## src/rtl/simon_pkg.sv

```systemverilog
// Shared SIMON definitions: z sequences, FSM states, width-generic rotates.
package simon_pkg;

  localparam logic [61:0] Z0 = 62'b11111010001001010110000111001101111101000100101011000011100110;
  localparam logic [61:0] Z1 = 62'b10001110111110010011000010110101000111011111001001100001011010;
  localparam logic [61:0] Z2 = 62'b10101111011100000011010010011000101000010001111110010110110011;
  localparam logic [61:0] Z3 = 62'b11011011101011000110010111100000010010001010011100110100001111;
  localparam logic [61:0] Z4 = 62'b11010001111001101011011000100000010111000011001010010011101111;

  typedef enum logic [1:0] {
    IDLE = 2'd0,
    KEXP = 2'd1,
    RUN  = 2'd2,
    DONE = 2'd3
  } state_t;

  function automatic int cnt_w(input int rounds);
    return (rounds > 1) ? $clog2(rounds) : 1;
  endfunction

  // Rotate within the low w bits of a 64-bit container; upper bits return 0.
  function automatic logic [63:0] rol(input logic [63:0] x, input int w, input int s);
    logic [63:0] m;
    logic [63:0] v;
    m = (w >= 64) ? {64{1'b1}} : ((64'd1 << w) - 64'd1);
    v = x & m;
    return ((v << s) | (v >> (w - s))) & m;
  endfunction

  function automatic logic [63:0] ror(input logic [63:0] x, input int w, input int s);
    return rol(x, w, w - s);
  endfunction

  // Sequence bit i of z[idx]; bit 0 is the leftmost digit of the published string.
  function automatic logic z_bit(input int idx, input logic [5:0] i);
    logic [61:0] z;
    case (idx)
      0:       z = Z0;
      1:       z = Z1;
      2:       z = Z2;
      3:       z = Z3;
      default: z = Z4;
    endcase
    return z[6'd61 - i];
  endfunction

endpackage

```

## src/rtl/simon_iter_core_if.sv

```systemverilog
// Host-side key/block/result handshakes of the iterative SIMON core.
interface simon_iter_core_if #(
  parameter int WORD_W    = 32,
  parameter int KEY_WORDS = 4
);
  logic                          key_valid;
  logic                          key_ready;
  logic [KEY_WORDS*WORD_W-1:0]   key_in;
  logic                          in_valid;
  logic                          in_ready;
  logic                          in_decrypt;
  logic [2*WORD_W-1:0]           in_data;
  logic                          out_valid;
  logic                          out_ready;
  logic [2*WORD_W-1:0]           out_data;
  logic                          key_loaded;

  modport master (
    output key_valid, key_in, in_valid, in_decrypt, in_data, out_ready,
    input  key_ready, in_ready, out_valid, out_data, key_loaded
  );

  modport slave (
    input  key_valid, key_in, in_valid, in_decrypt, in_data, out_ready,
    output key_ready, in_ready, out_valid, out_data, key_loaded
  );
endinterface

```

## src/rtl/simon_key_store.sv

```systemverilog
// Round-key register file filled by an m-word sliding-window expander, one word per cycle for ROUNDS cycles.
// wr_start is ignored while busy; done flags the cycle of the final write; rd_key is an asynchronous read.
module simon_key_store import simon_pkg::*; #(
  parameter int WORD_W    = 32,
  parameter int KEY_WORDS = 4,
  parameter int ROUNDS    = 44,
  parameter int Z_IDX     = 3,
  parameter int CW        = cnt_w(ROUNDS)
) (
  input  logic                        clk,
  input  logic                        rst,
  input  logic                        wr_start,
  input  logic [KEY_WORDS*WORD_W-1:0] key_in,
  output logic                        busy,
  output logic                        done,
  input  logic [CW-1:0]               rd_addr,
  output logic [WORD_W-1:0]           rd_key
);

  localparam logic [CW-1:0] LAST = CW'(ROUNDS - 1);

  logic [WORD_W-1:0] mem [ROUNDS];
  logic [WORD_W-1:0] win [KEY_WORDS];
  logic [WORD_W-1:0] t;
  logic [WORD_W-1:0] nxt;
  logic [CW-1:0]     wcnt;
  logic [5:0]        zi;

  function automatic logic [WORD_W-1:0] rr(input logic [WORD_W-1:0] x, input int s);
    logic [63:0] r;
    r = ror(64'(x), WORD_W, s);
    return r[WORD_W-1:0];
  endfunction

  // win holds k[i..i+m-1] while k[i] is written, so nxt is k[i+m].
  always_comb begin
    t = rr(win[KEY_WORDS-1], 3);
    if (KEY_WORDS == 4) t = t ^ win[1];
    t   = t ^ rr(t, 1);
    nxt = ~win[0] ^ t ^ WORD_W'(z_bit(Z_IDX, zi)) ^ WORD_W'(3);
  end

  always_ff @(posedge clk) begin
    if (rst) begin
      busy <= 1'b0;
      wcnt <= '0;
      zi   <= '0;
    end else if (busy) begin
      for (int j = 0; j < KEY_WORDS - 1; j++) win[j] <= win[j+1];
      win[KEY_WORDS-1] <= nxt;
      wcnt <= wcnt + 1'b1;
      zi   <= (zi == 6'd61) ? 6'd0 : zi + 6'd1;
      if (wcnt == LAST) busy <= 1'b0;
    end else if (wr_start) begin
      busy <= 1'b1;
      wcnt <= '0;
      zi   <= '0;
      for (int j = 0; j < KEY_WORDS; j++) win[j] <= key_in[j*WORD_W +: WORD_W];
    end
  end

  always_ff @(posedge clk) begin
    if (busy) mem[wcnt] <= win[0];
  end

  assign done   = busy && (wcnt == LAST);
  assign rd_key = mem[rd_addr];

endmodule

```

## src/rtl/simon_iter_core.sv

```systemverilog
// Iterative SIMON encrypt/decrypt, one round per clock; result valid ROUNDS edges after block accept.
// Holds out_data until out_ready; no new key or block is accepted outside IDLE.
module simon_iter_core import simon_pkg::*; #(
  parameter int WORD_W    = 32,
  parameter int KEY_WORDS = 4,
  parameter int ROUNDS    = 44,
  parameter int Z_IDX     = 3
) (
  input  logic              clk,
  input  logic              rst,
  simon_iter_core_if.slave  bus
);

  localparam int            CW   = cnt_w(ROUNDS);
  localparam logic [CW-1:0] LAST = CW'(ROUNDS - 1);

  state_t              state;
  logic [CW-1:0]       cnt;
  logic [CW-1:0]       rd_addr;
  logic [WORD_W-1:0]   xr;
  logic [WORD_W-1:0]   yr;
  logic [WORD_W-1:0]   rk;
  logic [WORD_W-1:0]   nx;
  logic                dec;
  logic                key_ready_q;
  logic                key_loaded_q;
  logic                out_valid_q;
  logic [2*WORD_W-1:0] out_data_q;
  logic                ks_start;
  logic                ks_busy;
  logic                ks_done;
  logic                accept;

  function automatic logic [WORD_W-1:0] rl(input logic [WORD_W-1:0] x, input int s);
    logic [63:0] r;
    r = rol(64'(x), WORD_W, s);
    return r[WORD_W-1:0];
  endfunction

  function automatic logic [WORD_W-1:0] f(input logic [WORD_W-1:0] x);
    return (rl(x, 1) & rl(x, 8)) ^ rl(x, 2);
  endfunction

  simon_key_store #(
    .WORD_W    (WORD_W),
    .KEY_WORDS (KEY_WORDS),
    .ROUNDS    (ROUNDS),
    .Z_IDX     (Z_IDX),
    .CW        (CW)
  ) u_ks (
    .clk      (clk),
    .rst      (rst),
    .wr_start (ks_start),
    .key_in   (bus.key_in),
    .busy     (ks_busy),
    .done     (ks_done),
    .rd_addr  (rd_addr),
    .rd_key   (rk)
  );

  // A key request in IDLE pre-empts a block offered in the same cycle.
  assign ks_start       = key_ready_q & bus.key_valid & ~ks_busy;
  assign bus.key_ready  = key_ready_q;
  assign bus.in_ready   = key_ready_q & key_loaded_q & ~bus.key_valid;
  assign bus.out_valid  = out_valid_q;
  assign bus.out_data   = out_data_q;
  assign bus.key_loaded = key_loaded_q;
  assign accept         = bus.in_valid & bus.in_ready;

  // Decryption runs the encrypt round on swapped halves with keys walked backwards.
  assign rd_addr = dec ? (LAST - cnt) : cnt;
  assign nx      = yr ^ f(xr) ^ rk;

  always_ff @(posedge clk) begin
    if (rst) begin
      state        <= IDLE;
      cnt          <= '0;
      xr           <= '0;
      yr           <= '0;
      dec          <= 1'b0;
      key_ready_q  <= 1'b1;
      key_loaded_q <= 1'b0;
      out_valid_q  <= 1'b0;
      out_data_q   <= '0;
    end else begin
      case (state)
        IDLE: begin
          if (ks_start) begin
            state        <= KEXP;
            key_ready_q  <= 1'b0;
            key_loaded_q <= 1'b0;
          end else if (accept) begin
            state       <= RUN;
            key_ready_q <= 1'b0;
            dec         <= bus.in_decrypt;
            cnt         <= '0;
            if (bus.in_decrypt) begin
              xr <= bus.in_data[WORD_W-1:0];
              yr <= bus.in_data[2*WORD_W-1:WORD_W];
            end else begin
              xr <= bus.in_data[2*WORD_W-1:WORD_W];
              yr <= bus.in_data[WORD_W-1:0];
            end
          end
        end
        KEXP: begin
          if (ks_done) begin
            state        <= IDLE;
            key_ready_q  <= 1'b1;
            key_loaded_q <= 1'b1;
          end
        end
        RUN: begin
          xr  <= nx;
          yr  <= xr;
          cnt <= cnt + 1'b1;
          if (cnt == LAST) begin
            state       <= DONE;
            out_valid_q <= 1'b1;
            out_data_q  <= dec ? {xr, nx} : {nx, xr};
          end
        end
        DONE: begin
          if (bus.out_ready) begin
            state       <= IDLE;
            out_valid_q <= 1'b0;
            key_ready_q <= 1'b1;
          end
        end
        default: state <= IDLE;
      endcase
    end
  end

endmodule
```

## src/flat_wrapper.sv

```systemverilog
// flat-port wrapper written by rule: the top's interface ports become plain ports
module simon_iter_core_flat import simon_pkg::*;
#(
  parameter int WORD_W    = 32,
  parameter int KEY_WORDS = 4,
  parameter int ROUNDS    = 44,
  parameter int Z_IDX     = 3
)
  (clk, rst, bus_key_valid, bus_key_in, bus_in_valid, bus_in_decrypt, bus_in_data, bus_out_ready, bus_key_ready, bus_in_ready, bus_out_valid, bus_out_data, bus_key_loaded);
  simon_iter_core_if #(.WORD_W(WORD_W), .KEY_WORDS(KEY_WORDS)) bus_i ();
  input  logic clk;
  input  logic rst;
  input wire logic [$bits(bus_i.key_valid)-1:0] bus_key_valid;
  input wire logic [$bits(bus_i.key_in)-1:0] bus_key_in;
  input wire logic [$bits(bus_i.in_valid)-1:0] bus_in_valid;
  input wire logic [$bits(bus_i.in_decrypt)-1:0] bus_in_decrypt;
  input wire logic [$bits(bus_i.in_data)-1:0] bus_in_data;
  input wire logic [$bits(bus_i.out_ready)-1:0] bus_out_ready;
  output wire logic [$bits(bus_i.key_ready)-1:0] bus_key_ready;
  output wire logic [$bits(bus_i.in_ready)-1:0] bus_in_ready;
  output wire logic [$bits(bus_i.out_valid)-1:0] bus_out_valid;
  output wire logic [$bits(bus_i.out_data)-1:0] bus_out_data;
  output wire logic [$bits(bus_i.key_loaded)-1:0] bus_key_loaded;
  assign bus_i.key_valid = bus_key_valid;
  assign bus_i.key_in = bus_key_in;
  assign bus_i.in_valid = bus_in_valid;
  assign bus_i.in_decrypt = bus_in_decrypt;
  assign bus_i.in_data = bus_in_data;
  assign bus_i.out_ready = bus_out_ready;
  assign bus_key_ready = bus_i.key_ready;
  assign bus_in_ready = bus_i.in_ready;
  assign bus_out_valid = bus_i.out_valid;
  assign bus_out_data = bus_i.out_data;
  assign bus_key_loaded = bus_i.key_loaded;
  simon_iter_core #(.WORD_W(WORD_W), .KEY_WORDS(KEY_WORDS), .ROUNDS(ROUNDS), .Z_IDX(Z_IDX)) u_core (.clk(clk), .rst(rst), .bus(bus_i));
endmodule
```

## config.mk

```make
export PLATFORM = asap7
export DESIGN_NAME = simon_iter_core_flat
export DESIGN_NICKNAME = d
export VERILOG_FILES = /design/src/rtl/simon_pkg.sv /design/src/rtl/simon_iter_core_if.sv /design/src/rtl/simon_key_store.sv /design/src/rtl/simon_iter_core.sv /design/src/flat_wrapper.sv
export SDC_FILE = /design/constraint.sdc
export NUM_CORES = 2
export LEC_CHECK = 0
export BUFFER_PORTS_ARGS = -buffer_cell BUFx2_ASAP7_75t_R
export CAP_MARGIN = 15
export CORE_UTILIZATION = 35
export CORNER = BC
export DETAILED_ROUTE_END_ITERATION = 10
export PLACE_DENSITY_LB_ADDON = 0.08
export REMOVE_ABC_BUFFERS = 1
export SLEW_MARGIN = 20
export SYNTH_ARGS = -nofsm -noshare
export SYNTH_HDL_FRONTEND = slang
export SYNTH_SLANG_ARGS = --single-unit
export TNS_END_PERCENT = 5
```

## constraint.sdc

```tcl
# times in ps, capacitances in fF
create_clock -name clk -period 720 [get_ports clk]
set_clock_uncertainty 10 [all_clocks]
set_input_delay 36 -clock clk [delete_from_list [all_inputs] [get_ports clk]]
set_output_delay 36 -clock clk [all_outputs]
set_load 5 [all_outputs]
```

# Word-level counts from Yosys, hierarchy flattened

Memories as Yosys holds them, arrays and structs flattened.
Cells that the tools add are included.

ROM bits: 64
RAM bits: 1536
Memories kept: 3
Flip-flop bits (word level): 153

Memories:

| memory           | words | bits a word | read ports | clocked after Yosys merged registers in | write ports | line                  | source |
|---|---|---|---|---|---|---|---|
| u_core.u_ks.mem  | 44    | 32          | 1          | 0                                       | 1           | simon_key_store.sv:22 | `logic [WORD_W-1:0] mem [ROUNDS];` |
| u_core.u_ks.win  | 4     | 32          | 4          | 0                                       | 4           | simon_key_store.sv:23 | `logic [WORD_W-1:0] win [KEY_WORDS];` |
| (name not given) | 64    | 1           | 1          | 0                                       | 0           | simon_pkg.sv:44       | `return z[6'd61 - i];` |

Bitwise gates (word level): 27
Reduce and logical (&&, ||, !) cells: 14
Add/sub/neg operators: 5
Magnitude comparators: 1
Eq/ne operators: 13
Mux-type cells: 48

Operator list:

| operator                                      | count |
|---|---|
| 2-to-1 mux 32 bit                             | 10 |
| bitwise XOR 32 bit                            | 6 |
| case mux 32 bit (2 select lines)              | 2 |
| 2-to-1 mux 64 bit                             | 1 |
| 2-to-1 mux 6 bit                              | 7 |
| AND 32 bit                                    | 1 |
| inverter 32 bit                               | 1 |
| OR 32 x 1 -> 32 bit                           | 1 |
| OR 32 x 2 -> 32 bit                           | 1 |
| OR 32 x 29 -> 32 bit                          | 1 |
| OR 32 x 31 -> 32 bit                          | 1 |
| OR 32 x 8 -> 32 bit                           | 1 |
| bitwise XOR 32 x 1 -> 32 bit                  | 1 |
| adder 6 x 1 -> 6 bit, second input constant   | 3 |
| equality test 6 bit, second input constant    | 3 |
| 2-to-1 mux 1 bit                              | 18 |
| case mux 6 bit (2 select lines)               | 1 |
| AND reduction 3 bit                           | 4 |
| subtractor 6 bit, first input constant        | 2 |
| 2-to-1 mux 2 bit                              | 5 |
| != test 2 x 1 -> 1 bit, second input constant | 4 |
| case mux 2 bit (4 select lines)               | 1 |
| AND reduction 4 bit                           | 2 |
| nonzero test 2 bit                            | 4 |
| 15 further kinds                              | 27 |

# Longest topological paths before layout

Depth after elaboration: 8
Gate-level depth with buffers: 12

# Hierarchy

From an unflattened synthesis, not the netlist that was laid out.

Cells, all modules: 9593
Area total of the unflattened synthesis: 1224.458 sq um

Modules (own cells, without submodules):

| module          | seq. area each (sq um) | instances | cells an instance | area each (sq um) |
|---|---|---|---|---|
| simon_key_store | 451.688                | 1         | 8492              | 1082.842 |
| simon_iter_core | 40.824                 | 1         | 1101              | 141.616 |

# Least setup slack after synthesis

No wires, ideal clock.

Path type: register to register
Start point: register u_core.dec
End point: register u_core.xr[20]
Clock period less this slack: 314.9 ps
Arrival: 289.6 ps
Path slack: 405.1 ps
Stages on the path, launching flop included: 11
Cell sequence: DFFHQNx1 > BUFx6f > INVx1 > BUFx2 > OA211x2 > XOR2x2 > BUFx2 > BUFx2 > AO32x1 > XNOR2x1 > AO221x1

Longest elaborated chain between the ends: 4

Ends and longest elaborated chain:

| element                          | line                   | source |
|---|---|---|
| from (decl)                      | simon_iter_core.sv:24  | `logic dec;` |
| from (signal assigned)           | simon_iter_core.sv:95  | `dec <= bus.in_decrypt;` |
| 2-to-1 mux 6 bit                 | simon_iter_core.sv:71  | `assign rd_addr = dec ? (LAST - cnt) : cnt;` |
| memory (44 x 32 bit)             | -                      |  |
| bitwise XOR 32 bit               | simon_iter_core.sv:72  | `assign nx = yr ^ f(xr) ^ rk;` |
| case mux 32 bit (2 select lines) | simon_iter_core.sv:86  | `case (state)` |
| to (signal assigned)             | simon_iter_core.sv:98  | `xr <= bus.in_data[WORD_W-1:0];` |
| to (signal assigned)             | simon_iter_core.sv:101 | `xr <= bus.in_data[2*WORD_W-1:WORD_W];` |
| to (signal assigned)             | simon_iter_core.sv:114 | `xr <= nx;` |
| to (decl)                        | simon_iter_core.sv:20  | `logic [WORD_W-1:0] xr;` |

No other way between the ends.
A chain may end at the register's enable or synchronous reset.

# Worst setup path in the final report

Start point: register u_core.cnt[1]
End point: register u_core.xr[6]

Longest elaborated chain between the ends: 5

Ends and longest elaborated chain:

| element                              | line                   | source |
|---|---|---|
| from (decl)                          | simon_iter_core.sv:18  | `logic [CW-1:0] cnt;` |
| from (signal assigned)               | simon_iter_core.sv:116 | `cnt <= cnt + 1'b1;` |
| subtractor 6 bit                     | simon_iter_core.sv:71  |  |
| 2-to-1 mux 6 bit (*)                 | simon_iter_core.sv:71  |  |
| memory (44 x 32 bit) (*)             | -                      |  |
| bitwise XOR 32 bit (*)               | simon_iter_core.sv:72  |  |
| case mux 32 bit (2 select lines) (*) | simon_iter_core.sv:86  |  |

Every way passes the cells marked *; elsewhere a longest branch is shown, timed or not.

==> results.yml <==
status:
  run_status: "complete, no violations"
die:
  die_h_um: 61.44
  std_cell_rows: 219
  die_outline_area_mm2: 0.003775
  floorplan.die.width_um: 61.44
  fp.coreArea_mm2: 0.003512
  pin_count: 266
  start_util_pct: 35.21
final_layout:
  fin_nets: 10248
  post_route_cell_area_mm2: 0.001367
  final-instance-count-excl-fill: 10785
  mostFrequentLayoutCell: "DFFHQNx1"
  layout-area-overhead-vs-synth_pct: 10.55
  num_antenna_cells: 0
  share_of_cells_above_drive_strength_1_pct: 38.16
  layout_common_cells: "1688 x DFFHQNx1, 1514 x AOI21x1, 1437 x BUFx2"
  finish.utilization_pct: 38.93
cts:
  ctsResizeCount: 0
  root_buffer: "BUFx16f"
  tritoncts: "done"
  clock_path_buffers: 4
  clkLatencyLatePin_ps: 102
  clk_pin_slew_ps: 14
  inserted_clock_buffers: 101
  cts-htree-levels: 3
  numClockSinks: 1689
global_route:
  maximum_number_of_pins_on_one_net_before_global_route_repair: 113
  gr-usage-all-layers_pct: 13.05
  grtUsagem3_pct: 27.69
  groute.layer.m4.usage_pct: 2.836
  first_global_vias: 83130
  grt_first_pass_wirelength_mm: 58.79
  global_route.overflow_total: 0
  grt_util_m2_pct: 31.34
  globalRoute.busiestLayer: "M2"
route:
  vias: 95405
  drc: 0
  drt_pass1_iterations: 4
  drt-vias-per-instance: 8.846
  antenna_left: 0
  post_drt_wl_per_cell_um: 3.957
  drt_wl_total_mm: 42.68
  drc_violation_total_after_the_first_tritonroute_iteration: 2044
setup_path:
  critPathLaunchType: "flip-flop"
  worstPathArrival_ps: 619
  setup.reg_to_reg.worst_slack_ps: 183
  worst_setup_path_end_kind: "flip-flop"
  worst-endpoint-required_ps: 801
  setup.worst_path.class: "flip-flop to flip-flop"
  r2r-end: "u_core.xr[6]$_SDFFE_PP0P_"
  critical_path.reg2reg.startpoint: "u_core.cnt[1]$_SDFFE_PP0P_"
  timing.reg2reg.worst_path_depth: 12
  critPathMaxFanout: 45
hold_path:
  worst_hold_startpoint: "bus_in_data[17]"
  whs_path_depth: 9
  worstHoldEndpoint: "u_core.xr[17]$_SDFFE_PP0P_"
  timing.hold.worst.class: "input port to flip-flop"
timing:
  finalWorstPathRequiredPeriod_ps: 537.3
  holdWs_ps: 24.53
  postLayoutSetupSlackWorst_ps: 182.7
  setup-tns-final_ps: 0
  unrepaired_setup_endpoints_after_global_routing: "false"
  final.period_utilization_pct: 74.63
  setup_viol_count_final: 0
  maxClockFrequency_mhz: 1861
  transition_at_the_pin_with_the_smallest_max_transition_slack_ps: 258.3
  final-max-slew-violation-count: 0
  max_slew_margin_pct: 19.28
  hold_viol_final: 0
synth:
  postSynthRegisterBits: 1689
  synth.yosys.seq_area_share_pct: 39.82
  post_synth.cell_area_avg_um2: 0.1325
  synthDistinctLibCells: 38
  synthesis.instances: 9333
  netlist_area_mm2: 0.001237
  ys.warnings.count: 1
flow_run:
  cap_viol_max_count: 0
placed_design:
  place_inst: 9437
  detailedPlacementHpwl_mm: 26.00
  port_buffers: 265
  gp_congestion: 0.5673
  place_area_mm2: 0.001224
  place_worst_setup_slack_ps: 211.2
power:
  power-per-cell-area_mw_per_mm2: 7062
  total_power_mw: 9.656
  vdd.ir_drop.worst_mv: 3.938
  total_leakage_power_nw: 1004
-- how the worst max path moves through the flow --
stage                                           from                          to  slack, ps  cells after the start
after floorplan           u_core.cnt[0]$_SDFFE_PP0P_  u_core.xr[24]$_SDFFE_PP0P_       -430                      9
after global placement    u_core.cnt[1]$_SDFFE_PP0P_   u_core.xr[6]$_SDFFE_PP0P_        219                     11
after detailed placement  u_core.cnt[1]$_SDFFE_PP0P_   u_core.xr[6]$_SDFFE_PP0P_        211                     11
after CTS                 u_core.cnt[1]$_SDFFE_PP0P_   u_core.xr[6]$_SDFFE_PP0P_        200                     12
after global routing      u_core.cnt[1]$_SDFFE_PP0P_   u_core.xr[6]$_SDFFE_PP0P_        175                     12
final                     u_core.cnt[1]$_SDFFE_PP0P_   u_core.xr[6]$_SDFFE_PP0P_        183                     12
-- power breakdown --
group | internal, mW | switching, mW | leakage [nW]
combinational | 1.01 | 0.934 | 730
clock | 2.21 | 1.41 | 56.0
sequential | 3.86 | 0.235 | 219
-- kinds of logic (layout without fill, tap and decap cells) --
| logic type | count (synthesis) | in the layout | synth area share [%] |
|---|---|---|---|
| buffers and inverters | 1190 | 1983 | 6.787 |
| AOI/OAI and AO/OA | 2915 | 2915 | 26.97 |
| and+or+nand+nor | 3331 | 3331 | 23.69 |
| xor gates and xnor gates | 207 | 207 | 2.721 |
| adders and majority gates | 1 | 1 | 0.01061 |
| DFF | 1689 | 1689 | 39.82 |
-- cell usage after synthesis (all sizes together) --
master | count | area [um^2]
DFFHQN | 1689 | 492.5
AOI21 | 1514 | 176.6
AND3 | 1237 | 108.2
AND2 | 1155 | 101.0
BUF | 1061 | 78.29
AO21 | 595 | 52.05
NAND2 | 523 | 45.81
OA211 | 307 | 35.81
OR3 | 159 | 13.91
XNOR2 | 159 | 25.95
AO221 | 157 | 22.89
INV | 129 | 5.642
NOR2 | 114 | 9.973
OA33 | 97 | 14.14
OR4 | 91 | 9.287
OA21 | 82 | 8.369
XOR2 | 48 | 7.698
OR2 | 47 | 4.112
AO33 | 45 | 6.561
AO32 | 37 | 4.316
OA22 | 21 | 3.062
OAI21 | 14 | 1.633
AO22 | 11 | 1.443
OA222 | 9 | 1.575
OA31 | 9 | 1.968
AO31 | 6 | 1.400
AOI211 | 6 | 1.050
OAI22 | 4 | 0.5832
AND4 | 3 | 0.3062
AOI22 | 1 | 0.1458
MAJ | 1 | 0.1312
NAND3 | 1 | 0.1604
OR5 | 1 | 0.1166
-- sequential cells by signal, indices dropped and copies added, names as in the netlist, 2 cells and up --
register	flops
u_core.state	2
u_core.xr	32
u_core.cnt	6
u_core.u_ks.win	128
u_core.u_ks.wcnt	6
u_core.u_ks.mem	1408
u_core.bus.out_data	64
u_core.yr	32
u_core.u_ks.zi	6
-- critical path, cell delays in order (launching register included) --
cell and delay (ps):
DFFHQNx1 36, BUFx3 33, XNOR2x2 67, NAND2x2 72, BUFx3 53, OA33x2 34, OA211x2 27, OA211x2 27
NOR2x1 21, AO32x1 28, XNOR2x1 20, AO221x1 22, BUFx2 14
-- final cells by class --
type                            count  area (um^2)
Clock buffer                      157        53.38
Clock inverter                     22        2.522
Fill cell                       16372         2145
Inverter                          129        5.715
Multi-Input combinational cell   6454        663.9
Sequential cell                  1689        492.5
Tap cell                          659        19.22
Timing Repair Buffer             1675        130.0
-- layer usage --
| metal | vias up | wire length, um |
|---|---|---|
| M2 | 55887 | 17330 |
| M5 | 0 | 582 |
| M4 | 403 | 3403 |
| M6 | 0 | 0 |
| M7 | - | 0 |
| M3 | 5121 | 21360 |
| M1 | 33994 | - |
-- repair_timing --
action                                 in CTS  in global routing
endpoints found under the hold margin     227                  0
hold buffers                             1162                  0
setup buffers                               0                  0
Power figures use the tool's default switching activity.
